[src/rtl/dmem_arb_pkg.sv]
// Shared types and default parameters for the two-core data-memory arbiter.
package dmem_arb_pkg;

    typedef enum logic [1:0] {
        IDLE = 2'd0,
        BUSY = 2'd1,
        RESP = 2'd2
    } state_t;

    typedef logic grant_t;

    localparam int DEF_ADDR_W      = 32;
    localparam int DEF_DATA_W      = 32;
    localparam int DEF_TIMEOUT_CYC = 16;

endpackage

[src/rtl/rr_arb2.sv]
// Combinational two-way round-robin picker: on a tie the core that did not win last time is chosen.
module rr_arb2
    import dmem_arb_pkg::*;
(
    input  logic [1:0] req,
    input  grant_t     last_grant,
    output logic       valid,
    output grant_t     id
);

    always_comb begin
        valid = |req;
        id    = 1'b0;
        case (req)
            2'b01:   id = 1'b0;
            2'b10:   id = 1'b1;
            2'b11:   id = ~last_grant;
            default: id = 1'b0;
        endcase
    end

endmodule

[src/rtl/dmem_arbiter.sv]
// Two-core data-memory arbiter: IDLE/BUSY/RESP FSM with round-robin grant on ties.
// Optional abort of stalled accesses is built in when DMEM_ARB_TIMEOUT_EN is defined.
module dmem_arbiter
    import dmem_arb_pkg::*;
#(
    parameter int ADDR_W      = DEF_ADDR_W,
    parameter int DATA_W      = DEF_DATA_W,
    parameter int TIMEOUT_CYC = DEF_TIMEOUT_CYC
) (
    input  logic              clk,
    input  logic              rst,
    input  logic              c0_mem_read,
    input  logic              c0_mem_write,
    input  logic [ADDR_W-1:0] c0_addr,
    input  logic [DATA_W-1:0] c0_wdata,
    output logic [DATA_W-1:0] c0_rdata,
    output logic              c0_ready,
    output logic              c0_err,
    input  logic              c1_mem_read,
    input  logic              c1_mem_write,
    input  logic [ADDR_W-1:0] c1_addr,
    input  logic [DATA_W-1:0] c1_wdata,
    output logic [DATA_W-1:0] c1_rdata,
    output logic              c1_ready,
    output logic              c1_err,
    output logic              mem_req,
    output logic              mem_we,
    output logic [ADDR_W-1:0] mem_addr,
    output logic [DATA_W-1:0] mem_wdata,
    input  logic [DATA_W-1:0] mem_rdata,
    input  logic              mem_ack,
    output logic [1:0]        fsm_state
);

    // Handshake: a core holds read/write as a level until its ready pulses for
    // one cycle; memory sees mem_req held with stable fields until the mem_ack cycle.

    state_t            state, next_state;
    grant_t            gid_q, last_grant, gnt_id;
    logic              gnt_valid;
    logic              we_q;
    logic [ADDR_W-1:0] addr_q;
    logic [DATA_W-1:0] wdata_q;
    logic [DATA_W-1:0] rdata_q;
    logic              err_q;
    logic              timeout_hit;
    logic              c0_req, c1_req;

    assign c0_req = c0_mem_read | c0_mem_write;
    assign c1_req = c1_mem_read | c1_mem_write;

    rr_arb2 u_arb (
        .req        ({c1_req, c0_req}),
        .last_grant (last_grant),
        .valid      (gnt_valid),
        .id         (gnt_id)
    );

`ifdef DMEM_ARB_TIMEOUT_EN
    localparam int CNT_W = $clog2(TIMEOUT_CYC + 1);
    logic [CNT_W-1:0] busy_cnt;

    always_ff @(posedge clk) begin
        if (rst || state != BUSY) begin
            busy_cnt <= '0;
        end else begin
            busy_cnt <= busy_cnt + 1'b1;
        end
    end

    // A same-cycle mem_ack wins over the abort.
    assign timeout_hit = (state == BUSY) && !mem_ack &&
                         (busy_cnt == CNT_W'(TIMEOUT_CYC - 1));

    always_ff @(posedge clk) begin
        if (rst) begin
            err_q <= 1'b0;
        end else if (state == IDLE) begin
            err_q <= 1'b0;
        end else if (timeout_hit) begin
            err_q <= 1'b1;
        end
    end
`else
    assign timeout_hit = 1'b0;
    assign err_q       = 1'b0;
`endif

    always_comb begin
        next_state = state;
        case (state)
            IDLE:    if (gnt_valid) next_state = BUSY;
            BUSY:    if (mem_ack || timeout_hit) next_state = RESP;
            RESP:    next_state = IDLE;
            default: next_state = IDLE;
        endcase
    end

    always_ff @(posedge clk) begin
        if (rst) begin
            state      <= IDLE;
            last_grant <= 1'b1;
            gid_q      <= 1'b0;
            we_q       <= 1'b0;
            addr_q     <= '0;
            wdata_q    <= '0;
            rdata_q    <= '0;
        end else begin
            state <= next_state;
            if (state == IDLE && gnt_valid) begin
                gid_q   <= gnt_id;
                // Read and write both set counts as a write.
                we_q    <= gnt_id ? c1_mem_write : c0_mem_write;
                addr_q  <= gnt_id ? c1_addr : c0_addr;
                wdata_q <= gnt_id ? c1_wdata : c0_wdata;
                rdata_q <= '0;
            end
            if (state == BUSY && mem_ack) begin
                rdata_q <= we_q ? '0 : mem_rdata;
            end
            if (state == RESP) begin
                last_grant <= gid_q;
            end
        end
    end

    assign mem_req   = (state == BUSY);
    assign mem_we    = we_q;
    assign mem_addr  = addr_q;
    assign mem_wdata = wdata_q;
    assign fsm_state = state;

    assign c0_ready = (state == RESP) && (gid_q == 1'b0);
    assign c1_ready = (state == RESP) && (gid_q == 1'b1);
    assign c0_rdata = c0_ready ? rdata_q : '0;
    assign c1_rdata = c1_ready ? rdata_q : '0;
    assign c0_err   = c0_ready & err_q;
    assign c1_err   = c1_ready & err_q;

endmodule

[config.mk]
export PLATFORM = asap7
export DESIGN_NAME = dmem_arbiter
export DESIGN_NICKNAME = d
export VERILOG_FILES = /design/src/rtl/dmem_arb_pkg.sv /design/src/rtl/rr_arb2.sv /design/src/rtl/dmem_arbiter.sv
export SDC_FILE = /design/constraint.sdc
export NUM_CORES = 1
export LEC_CHECK = 0
export BUFFER_PORTS_ARGS = -buffer_cell BUFx3_ASAP7_75t_R
export CORE_MARGIN = 1
export CORE_UTILIZATION = 53
export CORNER = BC
export CTS_CLUSTER_DIAMETER = 30
export CTS_CLUSTER_SIZE = 25
export DETAILED_ROUTE_END_ITERATION = 10
export PLACE_DENSITY = 0.95
export SYNTH_ARGS = -nofsm -noshare
export SYNTH_HDL_FRONTEND = slang
export SYNTH_SLANG_ARGS = --single-unit
[constraint.sdc]
# times in ps, capacitances in fF
create_clock -name clk -period 260 [get_ports clk]
set_input_delay 0 -clock clk [delete_from_list [all_inputs] [get_ports clk]]
set_output_delay 0 -clock clk [all_outputs]
set_load 0.5 [all_outputs]
==> results.rst <==
.. list-table::
   :header-rows: 1

   * - Metric
     - Value
   * - Compound-gate portion of the synthesized area
     - 32.5%
   * - Flip-flop and latch count after synthesis
     - 101
   * - Cells taking the most area after synthesis
     - DFFHQNx1 (34%), AOI221x1 (15%), AOI211x1 (13%), AND2x2 (6.7%), AND3x1 (6.5%)
   * - Result of the run
     - finished, violations left
   * - M4 Routed Length
     - 459 µm
   * - Final period util
     - 92.0%
   * - Vert. Die Dim
     - around 15 µm
   * - First-pass GRT wire length
     - between 4000 and 5000 µm
   * - Dominant combinational cell family by area after synthesis
     - compound AO/OA/AOI/OAI gates
   * - Hold_ws
     - -0.0604 ps
   * - Number of diodes
     - 0
   * - Total routed wirelength
     - about 3400 µm
   * - Highest net fanout along the worst path
     - 41
   * - Total routed wire length on the M2 layer
     - 958 µm
   * - Insertion delay to the later sink of the worst-skew pair
     - between 50 and 60 ps
   * - Vias in the first global route
     - 8,147
   * - Final number of max-transition violations
     - 0
   * - Post-synthesis sequential area ratio
     - around a third
   * - Post-layout min period
     - 239 ps
   * - Cell taking the most area after synthesis
     - DFFHQNx1
   * - Initial cell density of the core
     - 53.9%
   * - DRC marker count from the first detailed-route iteration
     - 214
   * - Hold path start
     - c1_wdata[18]
   * - Maximum number of pins on one net before global-route repair
     - 65
   * - Gates resized, CTS repair
     - 0
   * - Distinct cell type count of the synthesized netlist
     - 25
   * - Congestion Overflow GR
     - 0
   * - Synthesized area divided by synthesized cell count
     - 0.134 µm²
   * - Critical path data required time
     - 305 ps
   * - Setup Total Neg Slack
     - 0 ps
   * - Number of clock buffers inserted by TritonCTS
     - 9
   * - Area of the mapped netlist
     - 87.5 µm²
   * - Largest clock skew in the final design
     - 3.26 ps
   * - Failing checks
     - hold timing
   * - WS Path Type
     - reg2reg
   * - Routed vias
     - 9,707
   * - Die X
     - 14.8 µm
   * - Power density over the cells
     - 12,600 nW/µm²
   * - Post-DP Area
     - 112 µm²
   * - Slew at the pin closest to its max-slew limit
     - 178 ps
   * - Fmax
     - ~4200 MHz
   * - Reg-to-reg critical path startpoint
     - fsm_state[1]$_SDFFE_PP0P_
   * - Residual DRC
     - 0
   * - Port bufs
     - 300
   * - Detailed placement HPWL
     - 1660 µm
   * - Launching element type of the critical path
     - flip-flop
   * - Maximum level of the CTS H-tree
     - 3
   * - Crit path capture type
     - flip-flop
   * - Leakage power
     - 82.7 nW
   * - Parity-gate share of the synthesized area counting xor and xnor cells
     - 0%
   * - Clock Path Buffers
     - 2
   * - Total Routing Usage GR
     - 14.9%
   * - Tightest Hold Check Type
     - in2reg
   * - Async set or reset register ratio after synthesis
     - 0%
   * - Final net count
     - 1,473
   * - Register clock-pin slew on the reported worst setup and hold paths
     - approximately 24 ps
   * - Placer congestion estimate
     - around 0.56
   * - Antenna Nets Post-Route
     - 0
   * - Synth cell count leaders
     - INVx1 (103), DFFHQNx1 (101), AND2x2 (67)
   * - DR WL M3
     - 1720 µm
   * - Core area
     - 162 µm²
   * - Number of detailed-route iterations in the first pass
     - 4
   * - Pre-CTS WS
     - 71.8 ps
   * - Final hold vios
     - 1
   * - Finish-stage setup viols
     - 0
   * - Slack of the critical path
     - approximately 21 ps
   * - Start point of the critical path
     - fsm_state[1]$_SDFFE_PP0P_
   * - Clock tree from TritonCTS
     - built
   * - Relative max-transition margin
     - between 40 and 50%
   * - Vias per cell
     - around 7
   * - Area share of fa/ha/maj cells after synthesis
     - 0%
   * - Simple-gate area share of the yosys netlist
     - around a fifth
   * - Layout-stage area growth over the synthesis result
     - 63.5%
   * - Max-cap check violation count
     - 0
   * - Most common cell in the netlist
     - INVx1
   * - Total number of yosys warnings
     - 1
   * - Final routed wire length divided by cell count
     - 2.40 µm
   * - Number of standard cells after synthesis
     - 651
   * - Peak VDD IR
     - 0.00453 V
   * - Number of ports placed on the die boundary
     - a little over 300
   * - Number of sinks handled by clock tree synthesis
     - 101
   * - Total die area
     - 220 µm²
   * - Portion of synthesized cell area occupied by the leading cell type
     - between 30% and 40%
   * - Unrepaired setup endpoints after global routing
     - false
   * - Share of final-layout standard cells stronger than drive strength 1
     - 63.7%
   * - Count of standard-cell rows
     - 47
   * - Final cell area excluding filler cells
     - 143 µm²
   * - Data arrival at the endpoint of the critical path
     - approximately 280 ps
   * - Master cell of the clock root buffer
     - BUFx4
   * - Top layer used by detailed routing
     - M7
   * - Primary flip-flop cell chosen by synthesis mapping
     - DFFHQNx1
[stage by stage]
step                      total power (W)  hold WS (ps)  std cells  utilization [%]
after global routing              0.00184         0.183       1404             88.1
final                             0.00181       -0.0604       1404             88.1
after CTS                         0.00168         -35.6       1211             79.4
after global placement            0.00116          18.2        992             68.9
after detailed placement          0.00117          18.7        992             68.9
after floorplan                   0.00101          6.54        652                -
[report_power, final]
part           internal (W)  leakage [nW]  switching (W)
clock network      0.000219          2.01       0.000215
logic              0.000367          64.4       0.000296
registers          0.000661          16.3      0.0000494
total               0.00125          82.7       0.000561
[worst max-delay path, cell delays in order (launching register included)]
cell and delay [ps]:
DFFHQNx1 54, AND2x2 25, OAI21x1 18, BUFx6f 33, AOI221x1 21, BUFx2 19
AOI211x1 11, BUFx2 18, BUFx2 13
[flip-flops by register name (all words and copies together) (netlist names)]
| name | count |
|---|---|
| mem_addr | 32 |
| mem_wdata | 32 |
| rdata_q | 32 |
| fsm_state | 2 |
| gid_q | 1 |
| last_grant | 1 |
| mem_we | 1 |
[layout make-up]
cell class              count  area (µm²)
tie cells                   2      0.0875
well taps                  94        2.74
multi-input cells         374        46.8
inverters                 105        4.62
flip-flops and latches    101        29.5
clock buffers              12        2.03
clock inverters             3       0.248
repair buffers            713        57.1
fillers                   486        19.4
[what timing repair did]
action	CTS	global route
endpoints found under the hold margin	100	76
hold buffers	204	193
setup buffers	0	0
[path summary, 6_finish.rpt]
path | to | slack [ps] | cells past startpoint
max | mem_addr[15]$_SDFFE_PP0P_ | 21 | 8
min | mem_wdata[18]$_SDFFE_PP0P_ | -0.06 | 6
min reg2reg | mem_addr[29]$_SDFFE_PP0P_ | 54 | 2
max reg2reg | mem_addr[15]$_SDFFE_PP0P_ | 21 | 8
[metal layers]
layer,vias up,track usage (%)
M1,3521,-
M2,5001,27.4
M3,959,30.6
M4,218,7.62
M5,6,7.45
M6,2,0
M7,-,0
[logic make-up (layout without fill, tap and decap cells)]
| group | count (synthesis) | after routing |
|---|---|---|
| AOI/OAI and AO/OA | 168 | 168 |
| and+or+nand+nor | 206 | 206 |
| DFF | 101 | 101 |
| other | 1 | 2 |
| buffers and inverters | 175 | 833 |
[cell usage in the layout (no fill, tap or decap), types with 32 or more instances in the layout]
master | synthesis | final
AOI211x1 | 65 | 65
BUFx3 | 14 | 307
AND2x2 | 67 | 67
NOR2x1 | 65 | 65
AND3x1 | 65 | 65
DFFHQNx1 | 101 | 101
INVx1 | 103 | 103
BUFx2 | 32 | 397
OA21x2 | 32 | 32
AOI221x1 | 64 | 64
Note: power is estimated with default switching activity, not from simulation.
